===== src/rtl/uart_rx.sv =====
// 8N1 UART receiver: synchronises the serial pin, samples each bit at mid-bit and
// delivers good bytes with a one-cycle rx_done pulse; bad stop bits raise frame_err instead.
module uart_rx #(
  parameter int CLK_FREQ  = 50_000_000,
  parameter int BAUD_RATE = 9600
) (
  input  logic       clk,
  input  logic       n_rst,
  input  logic       rx,
  output logic [7:0] rx_data,
  output logic       rx_done,
  output logic       frame_err,
  output logic       rx_busy
);

  localparam int CLKS_PER_BIT = CLK_FREQ / BAUD_RATE;
  localparam int CNT_W        = $clog2(CLKS_PER_BIT);
  localparam logic [CNT_W-1:0] CNT_LAST = CNT_W'(CLKS_PER_BIT - 1);
  localparam logic [CNT_W-1:0] CNT_MID  = CNT_W'(CLKS_PER_BIT / 2 - 1);

  generate
    if (CLKS_PER_BIT < 8) begin : g_bad_baud
      $error("uart_rx: CLKS_PER_BIT must be at least 8");
    end
  endgenerate

  typedef enum logic [2:0] {IDLE, START, DATA, STOP, BRK} state_t;

  state_t           state;
  logic [CNT_W-1:0] cnt;
  logic [2:0]       bit_idx;
  logic [7:0]       shift;
  logic             rx_meta;
  logic             rx_s;

  // Two-flop synchroniser; resets to the idle (high) line level so no false start appears.
  always_ff @(posedge clk or negedge n_rst) begin
    if (!n_rst) begin
      rx_meta <= 1'b1;
      rx_s    <= 1'b1;
    end else begin
      rx_meta <= rx;
      rx_s    <= rx_meta;
    end
  end

  always_ff @(posedge clk or negedge n_rst) begin
    if (!n_rst) begin
      state     <= IDLE;
      cnt       <= '0;
      bit_idx   <= '0;
      shift     <= '0;
      rx_data   <= '0;
      rx_done   <= 1'b0;
      frame_err <= 1'b0;
    end else begin
      rx_done   <= 1'b0;
      frame_err <= 1'b0;
      case (state)
        IDLE: begin
          cnt <= '0;
          if (!rx_s) state <= START;
        end
        START: begin
          if (cnt == CNT_MID) begin
            cnt     <= '0;
            bit_idx <= '0;
            state   <= rx_s ? IDLE : DATA;
          end else begin
            cnt <= cnt + CNT_W'(1);
          end
        end
        DATA: begin
          if (cnt == CNT_LAST) begin
            cnt   <= '0;
            shift <= {rx_s, shift[7:1]};
            if (bit_idx == 3'd7) state <= STOP;
            else                 bit_idx <= bit_idx + 3'd1;
          end else begin
            cnt <= cnt + CNT_W'(1);
          end
        end
        STOP: begin
          // Leaving at the stop mid-sample gives half a bit of slack for a back-to-back start edge.
          if (cnt == CNT_LAST) begin
            cnt <= '0;
            if (rx_s) begin
              rx_data <= shift;
              rx_done <= 1'b1;
              state   <= IDLE;
            end else begin
              frame_err <= 1'b1;
              state     <= BRK;
            end
          end else begin
            cnt <= cnt + CNT_W'(1);
          end
        end
        BRK: begin
          cnt <= '0;
          if (rx_s) state <= IDLE;
        end
        default: begin
          cnt   <= '0;
          state <= IDLE;
        end
      endcase
    end
  end

  assign rx_busy = (state != IDLE);

endmodule


===== config.mk =====
export PLATFORM = ihp-sg13g2
export DESIGN_NAME = uart_rx
export DESIGN_NICKNAME = d
export VERILOG_FILES = /design/src/rtl/uart_rx.sv
export SDC_FILE = /design/constraint.sdc
export NUM_CORES = 1
export LEC_CHECK = 0
export BUFFER_PORTS_ARGS = -buffer_cell sg13g2_buf_2
export CAP_MARGIN = 30
export CORE_ASPECT_RATIO = 0.7
export CORE_MARGIN = 22
export CORE_UTILIZATION = 25
export CTS_CLUSTER_DIAMETER = 50
export CTS_CLUSTER_SIZE = 8
export DETAILED_ROUTE_END_ITERATION = 8
export SLEW_MARGIN = 20
export SYNTH_ARGS = -nofsm -noshare
export SYNTH_HDL_FRONTEND = slang
export SYNTH_SLANG_ARGS = --single-unit

===== constraint.sdc =====
create_clock -name clk -period 1.6 [get_ports clk]
set_input_delay 0.24 -clock clk [delete_from_list [all_inputs] [get_ports clk]]
set_output_delay 0.24 -clock clk [all_outputs]
set_load 0.05 [all_outputs]

-- Yosys cells after proc, flatten, opt, wreduce, memory -nomap -nowiden
Cells that the tools add are included.
W data, S select, Z words.
- $add $sub $neg: 2
- multipliers: 0
- div/mod/pow operators: 0
- $lt $le $gt $ge: 0
- equal/unequal tests: 14
- shift-type cells: 0
- multiplexer cells: 22
- bitwise logic cells: 0
- reductions and logical operators: 8
- operators with widths (kind ; count):
    $mux W3 ; 10
    $mux W13 ; 2
    $pmux W13 S2 ; 1
    $pmux W3 S5 ; 1
    $ne A2 B2 Y1 const B ; 7
    $add A13 B1 Y13 const B ; 1
    $eq A13 B12 Y1 const B ; 1
    $eq A13 B13 Y1 const B ; 1
    $eq A3 B2 Y1 const B ; 2
    $eq A3 B3 Y1 const B ; 2
    $mux W1 ; 6
    $pmux W3 S2 ; 1
    $reduce_and A6 Y1 ; 1
    $reduce_and A4 Y1 ; 1
    $add A3 B1 Y3 const B ; 1
    $eq A3 B1 Y1 const B ; 1
    $logic_not A3 Y1 ; 1
    $reduce_and A3 Y1 ; 1
    $reduce_bool A3 Y1 ; 1
    $mux W2 ; 1
    $reduce_and A2 Y1 ; 1
    $reduce_bool A2 Y1 ; 1
    $reduce_or A2 Y1 ; 1
- register bits: 39
- bits in latches: 0
- RAM bits: 0
- bits in read-only memories: 0
- input bits: 3
- word-level logic and storage cells: 55
- memories: 0

-- Longest topological paths before layout
Gate-level depths: netlist (run 1).
- depth in word-level cells: 4
- depth in mapped cells: 7
- depth with buffers taken out: 5

-- Worst setup path after synthesis (run 1)
No wires, ideal clock.
- kind: reg2reg
- start point: reg cnt[2]
- end point: reg rx_data[0]
- library setup time: 0.123 ns
- arrival: 1.141 ns
- setup slack: 0.336 ns
- stages on the path, launching flop included: 8
- path buffers: 2
- path through: dfrbpq_1 > nand3_1 > or4_1 > or2_1 > buf_4 > nor4_2 > buf_8 > mux2_1
- word-level cells in the longest chain between the ends: 2
- ends and longest elaborated chain (element ; RTL line ; RTL):
    from (decl) ; 30 ; logic [CNT_W-1:0] cnt;
    from (signal assigned) ; 70 ; cnt <= cnt + CNT_W'(1);
    from (signal assigned) ; 80 ; cnt <= cnt + CNT_W'(1);
    from (signal assigned) ; 96 ; cnt <= cnt + CNT_W'(1);
    $eq A13 B13 Y1 ; 85 ; if (cnt == CNT_LAST) begin
    $reduce_and A3 Y1 (no source line) ; - ;
    to (signal assigned) ; 88 ; rx_data <= shift;
    to (decl) ; 10 ; output logic [7:0] rx_data,
No other way between the ends.
A chain may end at the register's enable or synchronous reset.

-- Final worst setup path (run 1)
- start point: reg cnt[2]
- end point: reg rx_data[4]
The elaborated chain is that of the path after synthesis.

==> flow_summary.json, run 1 <==
{
  "cts_root_buf": "buf_4",
  "crit_slowest_cell": "or4_1",
  "coreArea_sq_mm": 0.0122,
  "clk_pin_slew_ns": 0.04,
  "clock_skew_ns": 0.00389,
  "cts_max_path_buffers": 2,
  "drc_errors": 0,
  "netlist.area_leader.share_pct": 59.9,
  "grt_overflow_total": 0,
  "die_y_um": 139,
  "arrival_ns": 1.49,
  "crit_family": "simple AND/OR/NAND/NOR gates",
  "yosys-top-cells-count": "39 x dfrbpq_1, 23 x nor2_1, 16 x mux2_1",
  "vias": 1166,
  "antenna_found_initial": 0,
  "startpoint": "cnt[2]",
  "period_needed_ns": 1.38,
  "wl_metal4_um": 63,
  "place_congestion": 0.465,
  "cp_max_fo": 8,
  "netlist.top_cell.by_area": "dfrbpq_1",
  "ys_warn_count": 1,
  "r2r-start": "cnt[2]",
  "ctsHoldBuffers": 0,
  "cts_made_buffers": 9,
  "slowest_delay_ns": 0.25,
  "grt_use_total_pct": 2.74,
  "setup_viol": 0,
  "cp_cell_sequence": "nand3_1, or4_1, or2_1, nor4_2, buf_2, mux2_1",
  "drt_first_pass_iters": 4,
  "drv_fanout": 0,
  "hold_violations": 0,
  "rows": 24,
  "avgSynthCellArea_sq_um": 20.2,
  "syn-cell-area_sq_mm": 0.00319,
  "nWellTaps": 0,
  "grt_pass1_vias": 1310,
  "synth-seq-cells": 39,
  "die_w_um": 179,
  "leakage_nw": 559,
  "drive_above_1_share_pct": 14.4,
  "tns_ns": 0,
  "endpoint": "rx_data[4]",
  "wl_metal2_um": 2030,
  "final_antenna_net_count": 0,
  "fillers": 822,
  "synth_cells": 158,
  "nets": 192,
  "ys_types": 28,
  "grt_pass1_wl_um": 7470,
  "finalMaxSlewViolations": 0,
  "status": "complete, no violations",
  "tightest_slew_ns": 0.326,
  "multi_input_comb_area_sq_mm": 0.00117,
  "crit_cells": 6,
  "finish.utilization_pct": 28.4,
  "clkLatencyLatePin_ns": 0.22,
  "die-area_sq_mm": 0.0248,
  "routed_wl_um": 4540,
  "synth.most_common_cell": "dfrbpq_1",
  "reg2reg_to": "rx_data[4]",
  "numClockSinks": 39,
  "port_buffers": 13,
  "ys_seq_area_share_pct": 59.9,
  "syn_to_final_growth_pct": 8.93,
  "max_freq_mhz": 724,
  "highest_layer": "Metal4",
  "startpoint_type": "flip-flop",
  "critPathCaptureType": "flip-flop",
  "p_per_area_mw_per_mm2": 625,
  "grt_max_degree": 9,
  "timing.critical_path.buf_inv": 1,
  "cts_setup_buffers": 0,
  "finalCritPeriodShare_pct": 86.4,
  "whs_ns": 0.119,
  "r2r_setup_slack_ns": 0.22,
  "cts_tree": "built",
  "synth_area_leaders": "dfrbpq_1 60%, mux2_1 9.1%, nor2_1 5.2%",
  "cts.htree.levels": 3,
  "cts-resized-gates": 0,
  "ioPinCount": 14,
  "routed-wl-metal3_um": 2450,
  "hold_path_class": "primary input to flip-flop",
  "wl_per_cell_um": 24.2,
  "synthFlopType": "dfrbpq_1",
  "rsz0062_at_grt": "no",
  "via_per_inst": 6.20,
  "peakVddDrop_mv": 4.82,
  "dp_hpwl_um": 3460,
  "relSlewSlack_pct": 87.0,
  "path_class": "flip-flop to flip-flop",
  "syn-num-nets": 161,
  "initial_core_util_pct": 26.1,
  "seq_area_sq_mm": 0.00191,
  "cap_viol_max_count": 0,
  "n_antenna_cell": 0,
  "crit_required_ns": 1.70,
  "ff2ff_path_depth": 6,
  "initialDrtViolationCount": 44
}
[routing by layer]
layer / vias to the layer above / global-route usage [%]
Metal3: 12 / 5.27
Metal4: 0 / 0
Metal5: - / 0
Metal2: 528 / 5.71
Metal1: 626 / -
[power by group]
group / switching, mW / internal, mW
combinational: 0.179 / 0.0960
clock: 0.207 / 0.208
sequential: 0.0527 / 1.43
total: 0.438 / 1.74
[how the worst min path moves through the flow]
stage	startpoint	endpoint	slack, ns	depth (start not counted)
2_1_floorplan	rx_meta	rx_s	0.18	0
3_5_place_dp	rx_meta	rx_s	0.18	0
5_1_grt	rx	rx_meta	0.09	2
3_3_place_gp	rx_meta	rx_s	0.18	0
6_report	rx	rx_meta	0.12	2
4_1_cts	rx	rx_meta	0.11	2
[final cells by class]
class                           instances  area share [%]
Clock inverter                          1           0.157
Inverter                               10            1.57
Sequential cell                        39            55.0
Multi-Input combinational cell        105            33.7
Clock buffer                            9            3.76
Timing Repair Buffer                   24            5.85
[layout by cell type, fill, tap and decap left out, drive strengths merged, types with 2 or more instances in the layout]
cell type / count
inv: 11
nand2: 7
and4: 2
o21ai: 3
mux2: 16
a21oi: 7
or2: 4
buf: 33
nor2: 23
xor2: 5
nand2b: 3
dfrbpq: 39
xnor2: 8
and2: 3
nor4: 5
nand4: 3
nand3: 6
nor3: 4
[sequential cells by signal, summed over array words and instances, names as in the netlist]
name       flops
shift          8
rx_meta        1
cnt           13
rx_done        1
bit_idx        3
state          3
frame_err      1
rx_data        8
rx_s           1
[cell families after synthesis]
kind of cell | count (synthesis) | synth area share [%]
AND/OR/NAND/NOR | 63 | 17.7
flip-flops | 39 | 59.9
multiplexers | 16 | 9.10
buffers and inverters | 14 | 3.41
AO/OA/AOI/OAI | 13 | 4.04
XOR/XNOR | 13 | 5.91
[per-stage QoR]
step	instance area (sq um)	worst slack, ns	std cells	total power [mW]
global placement	3340	0.261	178	1.77
global route	3480	0.111	188	2.27
detailed placement	3340	0.230	178	1.78
floorplan	3190	0.336	158	1.69
finish	3480	0.218	188	2.17
CTS	3480	0.214	188	2.19
[worst reg2reg max path, stage by stage, from the launching register on]
cell and delay, ns:
dfrbpq_1 0.24, nand3_1 0.14, or4_1 0.25, or2_1 0.14, nor4_2 0.12, buf_2 0.19, mux2_1 0.18
Note: power is estimated with default switching activity, not from simulation.
==> run 2: changes to the inputs <==
PLACE_DENSITY = 0.49   (was not set)
==> flow_summary.json, run 2 (synthesis gave the netlist of run 1 again) <==
{
  "tns_ns": 0,
  "p_per_area_mw_per_mm2": 632,
  "setup_viol": 0,
  "cts_made_buffers": 9,
  "place_congestion": 0.463,
  "die_w_um": 179,
  "clkLatencyLatePin_ns": 0.22,
  "crit_family": "simple AND/OR/NAND/NOR gates",
  "r2r_setup_slack_ns": 0.14,
  "die_y_um": 139,
  "crit_required_ns": 1.71,
  "finish.utilization_pct": 28.4,
  "wl_per_cell_um": 25.2,
  "finalCritPeriodShare_pct": 91.3,
  "final_antenna_net_count": 0,
  "max_freq_mhz": 685,
  "finalMaxSlewViolations": 0,
  "clock_skew_ns": 0.00419,
  "status": "complete, no violations",
  "port_buffers": 13,
  "cts_setup_buffers": 0,
  "routed_wl_um": 4740,
  "timing.critical_path.buf_inv": 1,
  "hold_violations": 0,
  "grt_pass1_vias": 1298,
  "nets": 192,
  "syn_to_final_growth_pct": 8.81,
  "relSlewSlack_pct": 86.9,
  "drc_errors": 0,
  "top_register": "cnt",
  "cts.htree.levels": 3,
  "vias": 1157,
  "largestRegisters": "cnt (13), rx_data (8), shift (8)",
  "arrival_ns": 1.57,
  "ioPinCount": 14,
  "antenna_found_initial": 0,
  "crit_slowest_cell": "or4_1",
  "cts-resized-gates": 0,
  "final_common_cell": "dfrbpq_1",
  "rsz0062_at_grt": "no",
  "final_area_sq_mm": 0.00347,
  "n_antenna_cell": 0,
  "nWellTaps": 0,
  "die-area_sq_mm": 0.0248,
  "dp.cells": 178,
  "cp_cell_sequence": "nand3_1, or4_1, or2_1, nor4_2, buf_1, mux2_1",
  "numClockSinks": 39,
  "cp_max_fo": 8,
  "clk_pin_slew_ns": 0.04,
  "drv_fanout": 0,
  "leakage_nw": 560,
  "grt_pass1_wl_um": 7820,
  "placed_area_sq_mm": 0.00334,
  "cts_max_path_buffers": 2,
  "via_per_inst": 6.15,
  "final_cell_mix": "39 x dfrbpq_1, 23 x nor2_1, 16 x mux2_1",
  "layoutNonFillerInstCount": 188,
  "grt_max_degree": 9,
  "grt_overflow_total": 0,
  "post-place-ws_ns": 0.140,
  "drt_first_pass_iters": 4,
  "setup_slack_ns": 0.139,
  "slowest_delay_ns": 0.27,
  "rows": 24,
  "initialDrtViolationCount": 28,
  "period_needed_ns": 1.46,
  "peakVddDrop_mv": 3.84,
  "dp_hpwl_um": 3630,
  "tightest_slew_ns": 0.328,
  "path_class": "flip-flop to flip-flop",
  "startpoint_type": "flip-flop",
  "cts_tree": "built",
  "drive_above_1_share_pct": 13.3,
  "coreArea_sq_mm": 0.0122,
  "cap_viol_max_count": 0,
  "ctsHoldBuffers": 0,
  "hold_path_class": "primary input to flip-flop",
  "grt_use_total_pct": 2.87,
  "critPathCaptureType": "flip-flop",
  "cts_root_buf": "buf_4",
  "largest_register_ffs": 13,
  "initial_core_util_pct": 26.1
}
[run 2: routing by layer]
metal / share of wire, % / GRT usage (%) / wire length, um
Metal2: 47 / 5.94 / 2250
Metal5: 0 / 0 / 0
Metal4: 0.63 / 0 / 30
Metal3: 52 / 5.56 / 2460
[run 2: final cells by class]
type                            instances  area (sq um)
Fill cell                             818          8760
Sequential cell                        39          1910
Multi-Input combinational cell        105          1170
Timing Repair Buffer                   24           200
Clock buffer                            9           131
Inverter                               10          54.4
Clock inverter                          1          5.44
[run 2: worst reg2reg max path, stage by stage, from the launching register on]
cell and delay (ns):
dfrbpq_1 0.24, nand3_1 0.14, or4_1 0.27, or2_1 0.15, nor4_2 0.12, buf_1 0.23
mux2_1 0.20
[run 2: path summary, 6_finish.rpt]
kind / startpoint / to / cells past startpoint
setup reg to reg: cnt[2] / rx_data[2] / 6
min in group asynchronous: n_rst / cnt[1] / 1
setup / recovery: cnt[2] / rx_data[2] / 6
max in group asynchronous: n_rst / state[1] / 3
hold reg to reg: rx_meta / rx_s / 0
hold / removal: rx / rx_meta / 2
[run 2: metrics by stage]
stage	total power, mW	hold slack (ns)
detailed placement	1.78	0.190
global route	2.29	0.0928
CTS	2.21	0.110
finish	2.20	0.122
floorplan	1.69	0.184
global placement	1.78	0.187
[run 2: report_power, final]
part / total [mW] / internal, mW / switching, mW
sequential: 1.49 / 1.43 / 0.0560
clock: 0.427 / 0.208 / 0.219
combinational: 0.280 / 0.0957 / 0.185
total: 2.20 / 1.73 / 0.460
==> run 3: changes to the inputs <==
clock period = 1.4 ns   (was 1.6 ns; I/O delays follow)
==> flow_summary.json, run 3 (synthesis gave the netlist of run 1 again) <==
{
  "vias": 1169,
  "cap_viol_max_count": 0,
  "drv_fanout": 0,
  "die_w_um": 179,
  "setup_slack_ns": 0.0750,
  "grt_use_total_pct": 2.88,
  "highest_layer": "Metal4",
  "startpoint_type": "flip-flop",
  "path_class": "flip-flop to flip-flop",
  "cts.htree.levels": 3,
  "slowest_delay_ns": 0.27,
  "wl_metal2_um": 2190,
  "setup_viol": 0,
  "grt_pass1_wl_um": 7790,
  "finalCritPeriodShare_pct": 94.6,
  "p_per_area_mw_per_mm2": 707,
  "initialDrtViolationCount": 45,
  "initial_core_util_pct": 26.1,
  "grt_pass1_vias": 1328,
  "drc_errors": 0,
  "status": "complete, no violations",
  "routed-wl-metal3_um": 2640,
  "nWellTaps": 0,
  "n_antenna_cell": 0,
  "grt_overflow_total": 0,
  "place_congestion": 0.465,
  "hold_path_class": "primary input to flip-flop",
  "drt_first_pass_iters": 4,
  "drive_above_1_share_pct": 13.8,
  "crit_required_ns": 1.51,
  "rsz0062_at_grt": "no",
  "port_buffers": 13,
  "clkLatencyLatePin_ns": 0.22,
  "crit_family": "simple AND/OR/NAND/NOR gates",
  "cts_max_path_buffers": 2,
  "largestRegisters": "cnt (13), rx_data (8), shift (8)",
  "coreArea_sq_mm": 0.0122,
  "wl_per_cell_um": 24.9,
  "relSlewSlack_pct": 89.6,
  "rows": 24,
  "die-area_sq_mm": 0.0248,
  "period_needed_ns": 1.33,
  "clock_skew_ns": 0.00454,
  "ioPinCount": 14,
  "numClockSinks": 39,
  "cp_cell_sequence": "nand3_1, or4_1, or2_1, nor4_2, buf_8, mux2_1",
  "routed_wl_um": 4860,
  "finalMaxSlewViolations": 0,
  "tns_ns": 0,
  "cts_tree": "built",
  "grt_max_degree": 9,
  "max_freq_mhz": 755,
  "arrival_ns": 1.43,
  "final_antenna_net_count": 0,
  "via_per_inst": 5.99,
  "syn_to_final_growth_pct": 11.3,
  "cts_root_buf": "buf_4",
  "final_common_cell": "dfrbpq_1",
  "die_y_um": 139,
  "dp_hpwl_um": 3800,
  "tightest_slew_ns": 0.261,
  "critPathCaptureType": "flip-flop",
  "wl_metal4_um": 27,
  "peakVddDrop_mv": 6.91,
  "clk_pin_slew_ns": 0.04,
  "final_cell_mix": "39 x dfrbpq_1, 23 x nor2_1, 16 x mux2_1, 16 x buf_1, 14 x buf_2",
  "timing.critical_path.buf_inv": 1,
  "top_register": "cnt",
  "crit_slowest_cell": "or4_1",
  "leakage_nw": 559,
  "antenna_found_initial": 0,
  "hold_violations": 0,
  "nets": 199,
  "cp_max_fo": 8,
  "cts_made_buffers": 9,
  "largest_register_ffs": 13,
  "post-place-ws_ns": 0.0665
}
run 3: changes by cell type in the layout (fill, tap and decap cells not counted):
cell | previous run | this run
buf_1 | 10 | 16
buf_8 | 0 | 1
nor4_1 | 4 | 3
nor4_2 | 1 | 2
run 3: final timing paths:
check,start,endpoint,slack [ns],cells past startpoint
max,cnt[6],rx_data[7],0.07,6
min,rx,rx_meta,0.09,2
max reg2reg,cnt[6],rx_data[7],0.07,6
min reg2reg,rx_meta,rx_s,0.19,0
max in group asynchronous,n_rst,cnt[0],0.87,2
min in group asynchronous,n_rst,rx_data[6],0.22,1
run 3: report_power, final:
group	switching [mW]	total, mW	internal [mW]
Sequential	0.0430	1.68	1.64
Combinational	0.230	0.352	0.122
Clock	0.243	0.481	0.237
Total	0.516	2.51	2.00
run 3: routing by layer:
metal   vias up  global-route usage, %
Metal5        -                      0
Metal4        0                      0
Metal3       11                   5.96
Metal2      513                   5.47
Metal1      645                      -
run 3: through the flow:
stage	hold slack [ns]	instances	area, sq um	util, %	power (mW)
global route	0.0651	195	3550	29.0	2.62
floorplan	0.184	158	3190	-	1.93
CTS	0.0751	195	3520	28.8	2.53
finish	0.0904	195	3550	29.0	2.51
detailed placement	0.184	185	3390	27.7	2.05
global placement	0.188	185	3390	27.7	2.05
run 3: cell type report:
type | count | area, sq um
Fill cell | 801 | 8690
Sequential cell | 39 | 1910
Multi-Input combinational cell | 105 | 1180
Timing Repair Buffer | 31 | 267
Clock buffer | 9 | 131
Inverter | 10 | 54.4
Clock inverter | 1 | 5.44
run 3: timing repair:
action	4_1_cts	5_1_grt
endpoints found under the setup margin	0	14
setup buffers	0	0
hold buffers	0	0
endpoints found under the hold margin	0	0
resized for setup	0	4
